$ cat config.mk
export PLATFORM = ihp-sg13g2
export DESIGN_NAME = ras_checkpointed
export DESIGN_NICKNAME = d
export VERILOG_FILES = /design/src/rtl/ras_checkpointed.sv
export SDC_FILE = /design/constraint.sdc
export NUM_CORES = 1
export LEC_CHECK = 0
export BUFFER_PORTS_ARGS = -buffer_cell sg13g2_buf_2
export CAP_MARGIN = 20
export CORE_UTILIZATION = 60
export DETAILED_ROUTE_END_ITERATION = 6
export HOLD_SLACK_MARGIN = 0.02
export PLACE_DENSITY = 0.88
export SKIP_CTS_REPAIR_TIMING = 1
export SLEW_MARGIN = 20
export SYNTH_ARGS = -nofsm -noshare
export SYNTH_HDL_FRONTEND = slang
export SYNTH_SLANG_ARGS = --single-unit
$ cat constraint.sdc
create_clock -name CLK -period 6.9 [get_ports CLK]
set_input_delay 1.38 -clock CLK [delete_from_list [all_inputs] [get_ports CLK]]
set_output_delay 1.38 -clock CLK [all_outputs]
set_load 0.01 [all_outputs]
$ cat src/rtl/ras_checkpointed.sv
// ras_checkpointed: circular return address stack with (top index, count) checkpoint restore
module ras_checkpointed #(
  parameter int RAS_ENTRIES = 8,
  parameter int TARGET_WIDTH = 31,
  parameter logic [TARGET_WIDTH-1:0] INIT_TARGET = '0,
  localparam int IDX_W = $clog2(RAS_ENTRIES),
  localparam int CNT_W = $clog2(RAS_ENTRIES + 1)
) (
  input  logic                    CLK,
  input  logic                    RST,
  input  logic                    push_valid,
  input  logic [TARGET_WIDTH-1:0] push_target,
  input  logic                    pop_valid,
  output logic [TARGET_WIDTH-1:0] ras_target,
  output logic                    ras_valid,
  output logic [IDX_W-1:0]        ras_index,
  output logic [CNT_W-1:0]        ras_count,
  input  logic                    restore_valid,
  input  logic [IDX_W-1:0]        restore_index,
  input  logic [CNT_W-1:0]        restore_count
);
  localparam logic [CNT_W-1:0] FULL = CNT_W'(RAS_ENTRIES);
  logic [TARGET_WIDTH-1:0] entry [RAS_ENTRIES];
  logic [IDX_W-1:0] ptr, ptr_n, wr_idx;
  logic [CNT_W-1:0] count, count_n;
  logic do_push, do_pop, do_both;
  assign do_push = push_valid & ~pop_valid & ~restore_valid;
  assign do_pop = pop_valid & ~push_valid & ~restore_valid & (count != '0);
  assign do_both = push_valid & pop_valid & ~restore_valid;
  assign wr_idx = do_both ? ptr : ptr + IDX_W'(1);
  assign ras_target = entry[ptr];
  assign ras_valid = count != '0;
  assign ras_index = ptr;
  assign ras_count = count;
  // next pointer/occupancy: restore wins, underflowing pops hold, tail call keeps ptr
  always_comb begin
    ptr_n = restore_valid ? restore_index : do_push ? ptr + IDX_W'(1) : do_pop ? ptr - IDX_W'(1) : ptr;
    count_n = restore_valid ? (restore_count > FULL ? FULL : restore_count) :
              do_push ? (count == FULL ? FULL : count + CNT_W'(1)) :
              do_pop ? count - CNT_W'(1) :
              (do_both && count == '0) ? CNT_W'(1) : count;
  end
  // pointer and occupancy registers
  always_ff @(posedge CLK or posedge RST)
    if (RST) begin
      ptr <= '0;
      count <= '0;
    end else begin
      ptr <= ptr_n;
      count <= count_n;
    end
  // target storage; a full-stack push silently overwrites the oldest entry
  always_ff @(posedge CLK or posedge RST)
    if (RST) begin
      for (int i = 0; i < RAS_ENTRIES; i++) entry[i] <= INIT_TARGET;
    end else if (do_push || do_both) begin
      entry[wr_idx] <= push_target;
    end
endmodule
==> results of run 1 <==
[critical path, cell delays in order, from the launching register on]
cell	delay [ps]
dfrbpq_1	230
buf_1	220
buf_1	310
buf_1	390
buf_1	400
mux4_1	320
mux2_1	150
buf_2	100
[cells in the final DEF (no fill, tap or decap), drive strengths merged, types with 4 or more instances in the layout]
cell / n
a21o: 4
inv: 7
mux2: 282
nand2b: 8
o21ai: 6
nand3: 4
buf: 227
mux4: 62
nand2: 6
a21oi: 5
nor2: 12
nor3: 4
nor2b: 10
dfrbpq: 255
[per-layer routing]
metal	GRT usage (%)	up-vias	share of wire, %
Metal1	-	3386	-
Metal2	23.0	3142	55
Metal3	14.6	55	45
Metal4	0	0	0.67
Metal5	0	-	0
[path summary, 6_finish.rpt]
kind / from / endpoint / slack (ps)
worst max-delay path: ras_index[0]$_DFFE_PP0P_ / ras_target[13] / 3090
worst min-delay path: entry[200]$_DFFE_PP0P_ / entry[200]$_DFFE_PP0P_ / 310
worst max register to register: ras_index[1]$_DFFE_PP0P_ / entry[6]$_DFFE_PP0P_ / 4040
worst min register to register: entry[200]$_DFFE_PP0P_ / entry[200]$_DFFE_PP0P_ / 310
max in group asynchronous: RST / entry[117]$_DFFE_PP0P_ / 4260
min in group asynchronous: RST / entry[194]$_DFFE_PP0P_ / 1450
[per-stage QoR]
stage	power, mW	instance area [sq um]
floorplan	4.03	22000
global placement	4.27	22400
detailed placement	4.32	22400
CTS	5.51	24000
global route	5.68	24000
finish	5.49	24000
[logic make-up (layout without fill, tap and decap cells)]
| group | count (synthesis) | in the layout | share of synthesized area (%) |
|---|---|---|---|
| mux | 344 | 344 | 34.1 |
| buf+inv | 95 | 234 | 5.11 |
| compound gates | 21 | 21 | 1.06 |
| xor+xnor | 3 | 3 | 0.198 |
| simple gates | 60 | 60 | 2.66 |
| flops | 255 | 255 | 56.9 |
[layout make-up]
class,instances,area share [%]
clock inverters,1,0.0227
flip-flops and latches,255,52.0
multi-input cells,428,34.7
inverters,6,0.136
repair buffers,186,6.23
clock buffers,41,6.92
[power groups by stage]
stage	combinational [mW]	clock [mW]	sequential, mW
after detailed placement	1.07	0	3.25
final	1.07	1.19	3.23
after floorplan	0.852	0	3.17
after CTS	1.08	1.19	3.24
after global routing	1.16	1.24	3.29
after global placement	1.04	0	3.23
[flip-flops by register name (all words and copies together), names as in the netlist]
name       count
entry        248
ras_count      4
ras_index      3
==> summary.md, run 1 <==
| Metric | Value |
|---|---|
| Core area | 0.0360 sq mm |
| Synth Flop Type | dfrbpq_1 |
| Post-place setup slack | 3220 ps |
| Clock slew at reported path FFs | 30 ps |
| DR WL Metal3 | 15900 microns |
| Sequential cell area | 0.0125 sq mm |
| Total negative slack | 0 ps |
| Max-fanout violation count | 0 |
| Starting Density | 61.0% |
| Final worst-path setup slack | 3090 ps |
| Combinational Power Share | 19.5% |
| Slew Viols, Final | 0 |
| Synth Register Bits | 255 |
| Cell Pwr Density | 228 mW/mm^2 |
| Min Tclk post-route | 3810 ps |
| Worst slew margin | 82.8% |
| Pin count of the biggest net entering global routing | 9 |
| Die area | 0.0512 sq mm |
| Cell count after placement | 875 |
| Reg2Reg Depth | 9 |
| GP Congestion | 0.491 |
| Grt total ovfl | 0 |
| MaxCap Viol Count | 0 |
| WL Metal2 | 19400 microns |
| Area delta synth->final | 9.46% |
| Fmax | 0.263 GHz |
| Routed Antenna Nets | 0 |
| WP data required | 5520 ps |
| Share of cells above drive strength 1 | 14.4% |
| Fin nets | 961 |
| Hold path depth | 1 |
| Post-Syn Nets | 821 |
| Total GRT Usage | 9.18% |
| DP HPWL | 25300 microns |
| Multi-input logic area | 0.00834 sq mm |
| Htree depth | 3 |
| Leading area contributor after synthesis | dfrbpq_1 |
| Net Sw Frac | 18.8% |
| Antenna violations before repair | 0 |
| Internal | 4.46 mW |
| Fin. Hold Viols | 0 |
| Worst Clk Skew | 8.74 ps |
| CP startpoint kind | register |
| Ports | 82 |
| Total wire length | 35600 microns |
| Synth warnings | 1 |
| Cells after Synth | 778 |
| Clock Latency Late Sink | 290 ps |
| Finished Layout Cells | 917 |
| Cts bufs inserted | 41 |
| Hold Slack | 313 ps |
| Syn_area_per_cell | 28.2 sq um |
| Vias in the first global route | 7273 |
| Number of remaining DRC errors | 0 |
| Diodes inserted | 0 |
| Clk sinks | 255 |
| Root Driver | buf_8 |
| Flop pwr share | 58.9% |
| # port buffers | 81 |
| Maximum vdd drop | 2600 uV |
| Crit path DAT | 2430 ps |
| Routed wire per std cell | 38.8 microns |
| Post-layout util | 66.7% |
| CP Capture Type | output port |
| Switching power | 1.03 mW |
| HP Class | reg2reg |
| Metal4 WL | 237 microns |
| Die W | 226 microns |
| Fin crit share | 55.2% |
| Status | finished clean |
| TritonCTS clock tree | done |
| Top post-synthesis cells by count | mux2_1 (282), dfrbpq_1 (255), mux4_1 (62), buf_1 (53), buf_8 (17) |
| Synth top area share | 56.9% |
| Synthesized cell area | 0.0220 sq mm |
| Worst Tran Pin Value | 432 ps |
| Die Ht | 226 microns |
| Max clock buf depth | 3 |
| Std-Cell Rows | 50 |
| Leak Pwr | 956 nW |
| Tap Count | 0 |
| Via Count | 6583 |
| First-pass iteration count of the detailed router | 4 |
| Final setup viols | 0 |
| Fillers | 1475 |
| Crit-path max FO | 8 |
| Synth area leaders | dfrbpq_1 (57%), mux2_1 (23%), mux4_1 (11%) |
| Clock share of power | 21.6% |
| RSZ-0062 raised after global routing | no |
| Post-synthesis sequential area ratio | 56.9% |
| Worst setup path class | reg2out |
| DR iter-0 viols | 380 |
| First-pass GRT wire length | 54800 microns |
| Most frequent cell after synthesis | mux2_1 |
| Netlist cell types | 36 |
| Vias per cell | 7.18 |
Power figures use the tool's default switching activity.
==> run 2, diff against run 1 <==
--- a/config.mk
+++ b/config.mk
@@ -7,10 +7,10 @@
 export LEC_CHECK = 0
 export BUFFER_PORTS_ARGS = -buffer_cell sg13g2_buf_2
 export CAP_MARGIN = 20
-export CORE_UTILIZATION = 60
+export CORE_UTILIZATION = 54
 export DETAILED_ROUTE_END_ITERATION = 6
 export HOLD_SLACK_MARGIN = 0.02
-export PLACE_DENSITY = 0.88
+export PLACE_DENSITY = 0.84
 export SKIP_CTS_REPAIR_TIMING = 1
 export SLEW_MARGIN = 20
 export SYNTH_ARGS = -nofsm -noshare
==> constraint.sdc (replaced) <==
create_clock -name CLK -period 3.3 [get_ports CLK]
set_input_delay 0.66 -clock CLK [delete_from_list [all_inputs] [get_ports CLK]]
set_output_delay 0.66 -clock CLK [all_outputs]
set_load 0.01 [all_outputs]
==> run 2 against run 1 <==
Hold slack barely moved. Sequential power is 110% higher. Non-clock buffer count increased by 3. Setup slack worse by 2200 ps. Power increased by 110%. First-iteration DRC count shrank 26%. Critical path type unchanged. Largest power group unchanged.
==> summary.md, run 2 (synthesis gave the netlist of run 1 again) <==
| Metric | Value |
|---|---|
| Core area | 0.0395 sq mm (was 0.0360 sq mm) |
| # port buffers | 81 (unchanged) |
| Most frequent cells in the layout | mux2_1 (282), dfrbpq_1 (255), buf_1 (105), buf_2 (84), mux4_1 (62) (was mux2_1 (282), dfrbpq_1 (255), buf_1 (105), buf_2 (81), mux4_1 (62)) |
| Crit-path max FO | 7 (was 8) |
| Fin. Hold Viols | 0 (unchanged) |
| Status | finished clean (unchanged) |
| Commonest non-fill, non-tap cell in the layout | mux2_1 (unchanged) |
| DP HPWL | 25700 microns (was 25300 microns) |
| MaxCap Viol Count | 0 (unchanged) |
| Worst setup path class | reg2out (unchanged) |
| CP Capture Type | output port (unchanged) |
| Die Ht | 237 microns (was 226 microns) |
| Vias in the first global route | 7528 (was 7273) |
| CP startpoint kind | register (unchanged) |
| Crit path DAT | 1790 ps (was 2430 ps) |
| Pin count of the biggest net entering global routing | 9 (unchanged) |
| Worst Clk Skew | 5.30 ps (was 8.74 ps) |
| HP Class | reg2reg (unchanged) |
| First-pass iteration count of the detailed router | 4 (unchanged) |
| Fin area | 0.0241 sq mm (was 0.0240 sq mm) |
| Top reg by flops | entry (unchanged) |
| Total GRT Usage | 8.40% (was 9.18%) |
| Share of cells above drive strength 1 | 14.8% (was 14.4%) |
| Root Driver | buf_8 (unchanged) |
| Die W | 237 microns (was 226 microns) |
| Area delta synth->final | 9.60% (was 9.46%) |
| Total wire length | 35500 microns (was 35600 microns) |
| Clock slew at reported path FFs | 20 ps (was 30 ps) |
| Std-Cell Rows | 52 (was 50) |
| Via Count | 6603 (was 6583) |
| WP data required | 2640 ps (was 5520 ps) |
| Htree depth | 3 (unchanged) |
| Post-place setup slack | 1030 ps (was 3220 ps) |
| Vias per cell | 7.18 (about the same) |
| Clock Latency Late Sink | 290 ps (about the same) |
| Grt total ovfl | 0 (unchanged) |
| Die area | 0.0560 sq mm (was 0.0512 sq mm) |
| Fin nets | 964 (was 961) |
| Diodes inserted | 0 (unchanged) |
| Cell Pwr Density | 477 mW/mm^2 (was 228 mW/mm^2) |
| DR iter-0 viols | 280 (was 380) |
| Routed wire per std cell | 38.6 microns (was 38.8 microns) |
| Antenna violations before repair | 0 (unchanged) |
| TritonCTS clock tree | done (unchanged) |
| Worst slew margin | 76.5% (was 82.8%) |
| Ports | 82 (unchanged) |
| Fin crit share | 74.3% |
| Post-placement cell area | 0.0224 sq mm (about the same) |
| Slew Viols, Final | 0 (unchanged) |
| Max clock buf depth | 3 (unchanged) |
| Final setup viols | 0 (unchanged) |
| Starting Density | 55.5% (was 61.0%) |
| First-pass GRT wire length | 54800 microns (about the same) |
| Leak Pwr | 1170 nW (was 956 nW) |
| Worst Tran Pin Value | 590 ps (was 432 ps) |
| Fmax | 0.408 GHz |
| Total negative slack | 0 ps (unchanged) |
| Routed Antenna Nets | 0 (unchanged) |
| GP Congestion | 0.475 (was 0.491) |
| Clk sinks | 255 (unchanged) |
| Maximum vdd drop | 6620 uV (was 2600 uV) |
| Max-fanout violation count | 0 (unchanged) |
| Min Tclk post-route | 2450 ps |
| Final worst-path setup slack | 847 ps (was 3090 ps) |
| Number of remaining DRC errors | 0 (unchanged) |
| Cts bufs inserted | 41 (unchanged) |
| RSZ-0062 raised after global routing | no (unchanged) |
| Max reg flops | 248 (unchanged) |
| Tap Count | 0 (unchanged) |
==> run 2: power breakdown <==
group | internal (mW) | switching, mW
sequential | 6.22 | 0.523
combinational | 1.49 | 0.764
clock | 1.61 | 0.854
==> run 2: path summary, 6_finish.rpt <==
path / startpoint / endpoint / slack (ps) / cells after the start
setup / recovery: ras_index[0]$_DFFE_PP0P_ / ras_target[6] / 850 / 5
hold / removal: entry[238]$_DFFE_PP0P_ / entry[238]$_DFFE_PP0P_ / 310 / 1
setup reg to reg: ras_index[0]$_DFFE_PP0P_ / entry[56]$_DFFE_PP0P_ / 1360 / 6
hold reg to reg: entry[238]$_DFFE_PP0P_ / entry[238]$_DFFE_PP0P_ / 310 / 1
max in group asynchronous: RST / entry[147]$_DFFE_PP0P_ / 1680 / 6
min in group asynchronous: RST / entry[230]$_DFFE_PP0P_ / 810 / 3
==> run 2: cell type report <==
type	instances	area, sq um
fill	1772	15500
sequential	255	12500
multi-input combinational	428	8340
clock buffer	41	1660
timing repair buffer	189	1520
inverter	6	34.5
clock inverter	1	5.44
==> run 2: per-layer routing <==
layer / up-vias / GRT usage, % / wire length (microns)
Metal1: 3406 / - / -
Metal2: 3146 / 20.4 / 19300
Metal3: 51 / 13.8 / 15900
Metal4: 0 / 0 / 227
Metal5: - / 0 / 0
==> run 2: through the flow <==
step / instances / utilization, % / power, mW / hold WS (ps)
after floorplan: 778 / - / 8.38 / 299
after global placement: 878 / 56.6 / 8.95 / 308
after detailed placement: 878 / 56.6 / 9.05 / 309
after CTS: 920 / 60.9 / 11.5 / 316
after global routing: 920 / 60.9 / 11.9 / 320
final: 920 / 60.9 / 11.5 / 313
==> run 2: worst max-delay path, cell delays in order (launching register included) <==
cell,delay [ps]
dfrbpq_1,260
buf_1,310
buf_1,380
mux4_1,320
mux2_1,140
buf_2,90
==> run 3, diff against run 2 <==
==> constraint.sdc (replaced) <==
create_clock -name CLK -period 2 [get_ports CLK]
set_input_delay 0.4 -clock CLK [delete_from_list [all_inputs] [get_ports CLK]]
set_output_delay 0.4 -clock CLK [all_outputs]
set_load 0.01 [all_outputs]
==> run 3 against run 2 <==
Non-clock buffer count is 25 higher. Sequential cell count is the same. Sequential share of layout area shrank 0.73 points. Global-route usage up 0.24 points. Critical path depth unchanged. Clock power up 65%. Clock skew barely moved. Final cell count grew 2.7%. Critical endpoint unchanged. Largest cell class unchanged. Highest routed layer unchanged.
==> summary.md, run 3 (synthesis gave the netlist of run 1 again) <==
| Metric | Value |
|---|---|
| Clock slew at reported path FFs | 20 ps (about the same) |
| Max clock buf depth | 3 (unchanged) |
| Fin crit share | 91.8% |
| Number of remaining DRC errors | 0 (unchanged) |
| Fillers | 1706 (was 1772) |
| Hold Slack | 283 ps (was 313 ps) |
| Final Power | 19.0 mW (was 11.5 mW) |
| Diodes inserted | 0 (unchanged) |
| Clk sinks | 255 (unchanged) |
| Leak Pwr | 1160 nW (was 1170 nW) |
| Max reg flops | 248 (unchanged) |
| Crit-path max FO | 8 (was 7) |
| Most frequent cells in the layout | mux2_1 (282), dfrbpq_1 (254), buf_2 (105), buf_1 (100), mux4_1 (62) (was mux2_1 (282), dfrbpq_1 (255), buf_1 (105), buf_2 (84), mux4_1 (62)) |
| Fin. Hold Viols | 0 (unchanged) |
| Routed Antenna Nets | 0 (unchanged) |
| Worst Clk Skew | 5.14 ps (was 5.30 ps) |
| Starting Density | 55.5% (unchanged) |
| Tap Count | 0 (unchanged) |
| Worst slew margin | 87.1% (was 76.5%) |
| First-pass iteration count of the detailed router | 4 (unchanged) |
| Min Tclk post-route | 1840 ps |
| Slew Viols, Final | 0 (unchanged) |
| Fmax | 0.545 GHz |
| TritonCTS clock tree | done (unchanged) |
| CP cell instances | buf_2, buf_1, mux4_1, mux2_1, buf_2 (was buf_1, buf_1, mux4_1, mux2_1, buf_2) |
| CP Capture Type | output port (unchanged) |
| Antenna violations before repair | 0 (unchanged) |
| Total negative slack | 0 ps (unchanged) |
| Die Ht | 237 microns (unchanged) |
| RSZ-0062 raised after global routing | no (unchanged) |
| First-pass GRT wire length | 56500 microns (was 54800 microns) |
| Grt total ovfl | 0 (unchanged) |
| Ports | 82 (unchanged) |
| Top reg by flops | entry (unchanged) |
| DR iter-0 viols | 289 (was 280) |
| Cell Pwr Density | 778 mW/mm^2 (was 477 mW/mm^2) |
| MaxCap Viol Count | 0 (unchanged) |
| Post-placement cell area | 0.0227 sq mm (was 0.0224 sq mm) |
| Vias per cell | 7.17 (was 7.18) |
| Vias in the first global route | 7599 (was 7528) |
| HP Class | in2reg (was reg2reg) |
| CP peak stage delay | 260 ps (was 380 ps) |
| Worst Tran Pin Value | 323 ps (was 590 ps) |
| WP data required | 1600 ps (was 2640 ps) |
| Crit path DAT | 1440 ps (was 1790 ps) |
| Maximum vdd drop | 8940 uV (was 6620 uV) |
| Cell repeated most along the worst path | buf_2 (was buf_1) |
| Routed wire per std cell | 38.6 microns (about the same) |
| Root Driver | buf_8 (unchanged) |
| WL Metal2 | 19500 microns (was 19300 microns) |
| Die W | 237 microns (unchanged) |
| Via Count | 6771 (was 6603) |
| Htree depth | 3 (unchanged) |
| DP HPWL | 26600 microns (was 25700 microns) |
| Commonest non-fill, non-tap cell in the layout | mux2_1 (unchanged) |
| # port buffers | 81 (unchanged) |
| Clock Latency Late Sink | 290 ps (about the same) |
| Fin nets | 989 (was 964) |
| CP startpoint kind | register (unchanged) |
| Max-fanout violation count | 0 (unchanged) |
| CP max stage cell | dfrbpq_1 (was buf_1) |
| Std-Cell Rows | 52 (unchanged) |
| Die area | 0.0560 sq mm (unchanged) |
| Status | finished clean (unchanged) |
| GP Congestion | 0.484 (was 0.475) |
| Total GRT Usage | 8.64% (was 8.40%) |
| DR WL Metal3 | 16600 microns (was 15900 microns) |
| Core area | 0.0395 sq mm (unchanged) |
| Share of cells above drive strength 1 | 17.7% (was 14.8%) |
| Total wire length | 36500 microns (was 35500 microns) |
| Pin count of the biggest net entering global routing | 9 (unchanged) |
| Fin area | 0.0244 sq mm (was 0.0241 sq mm) |
| Final setup viols | 0 (unchanged) |
| Worst setup path class | reg2out (unchanged) |
| Cts bufs inserted | 41 (unchanged) |
| Area delta synth->final | 11.2% (was 9.60%) |
| Metal4 WL | 408 microns (was 227 microns) |
run 3: changes by cell type in the layout (fill, tap and decap cells not counted):
cell,before,now
buf_2,84,105
buf_8,9,15
buf_1,105,100
buf_4,0,3
dfrbpq_1,255,254
dfrbpq_2,0,1
inv_2,1,0
inv_4,0,1
run 3: power breakdown:
part           total, mW  internal, mW  switching, mW
sequential          11.1          10.3          0.875
combinational       3.78          2.50           1.28
clock               4.07          2.65           1.42
total               19.0          15.4           3.57
run 3: final cells by class:
type | instances | area [sq um] | share of cell area (%)
multi-input cells | 428 | 8340 | 34.2
inverters | 6 | 38.1 | 0.156
repair buffers | 214 | 1860 | 7.64
flip-flops and latches | 255 | 12500 | 51.2
clock buffers | 41 | 1660 | 6.82
clock inverters | 1 | 5.44 | 0.0223
run 3: worst max-delay path, delay by kind of cell, from the launching register on:
family / cells / cell delay, ps
buffers and inverters: 3 / 530
multiplexers: 2 / 350
flip-flops: 1 / 260
run 3: layer usage:
metal	vias up	global-route usage, %	share of wire (%)
Metal2	3247	20.9	53
Metal4	0	0	1.1
Metal3	66	14.3	45
Metal1	3458	-	-
Metal5	-	0	0
run 3: per-stage QoR:
step	worst slack [ps]	std cells	util [%]
finish	165	945	61.7
global route	58.0	945	61.7
CTS	37.6	945	61.7
detailed placement	306	903	57.5
global placement	321	903	57.5
floorplan	272	778	-
run 3: path summary, 6_finish.rpt:
kind / from / end / slack [ps] / cells past startpoint
setup / recovery: ras_index[2]$_DFFE_PP0P_ / ras_target[6] / 160 / 5
hold / removal: restore_index[0] / ras_index[0]$_DFFE_PP0P_ / 280 / 3
setup reg to reg: ras_index[2]$_DFFE_PP0P_ / entry[226]$_DFFE_PP0P_ / 500 / 6
hold reg to reg: entry[177]$_DFFE_PP0P_ / entry[177]$_DFFE_PP0P_ / 310 / 1
max in group asynchronous: RST / entry[1]$_DFFE_PP0P_ / 1030 / 5
min in group asynchronous: RST / entry[155]$_DFFE_PP0P_ / 510 / 3
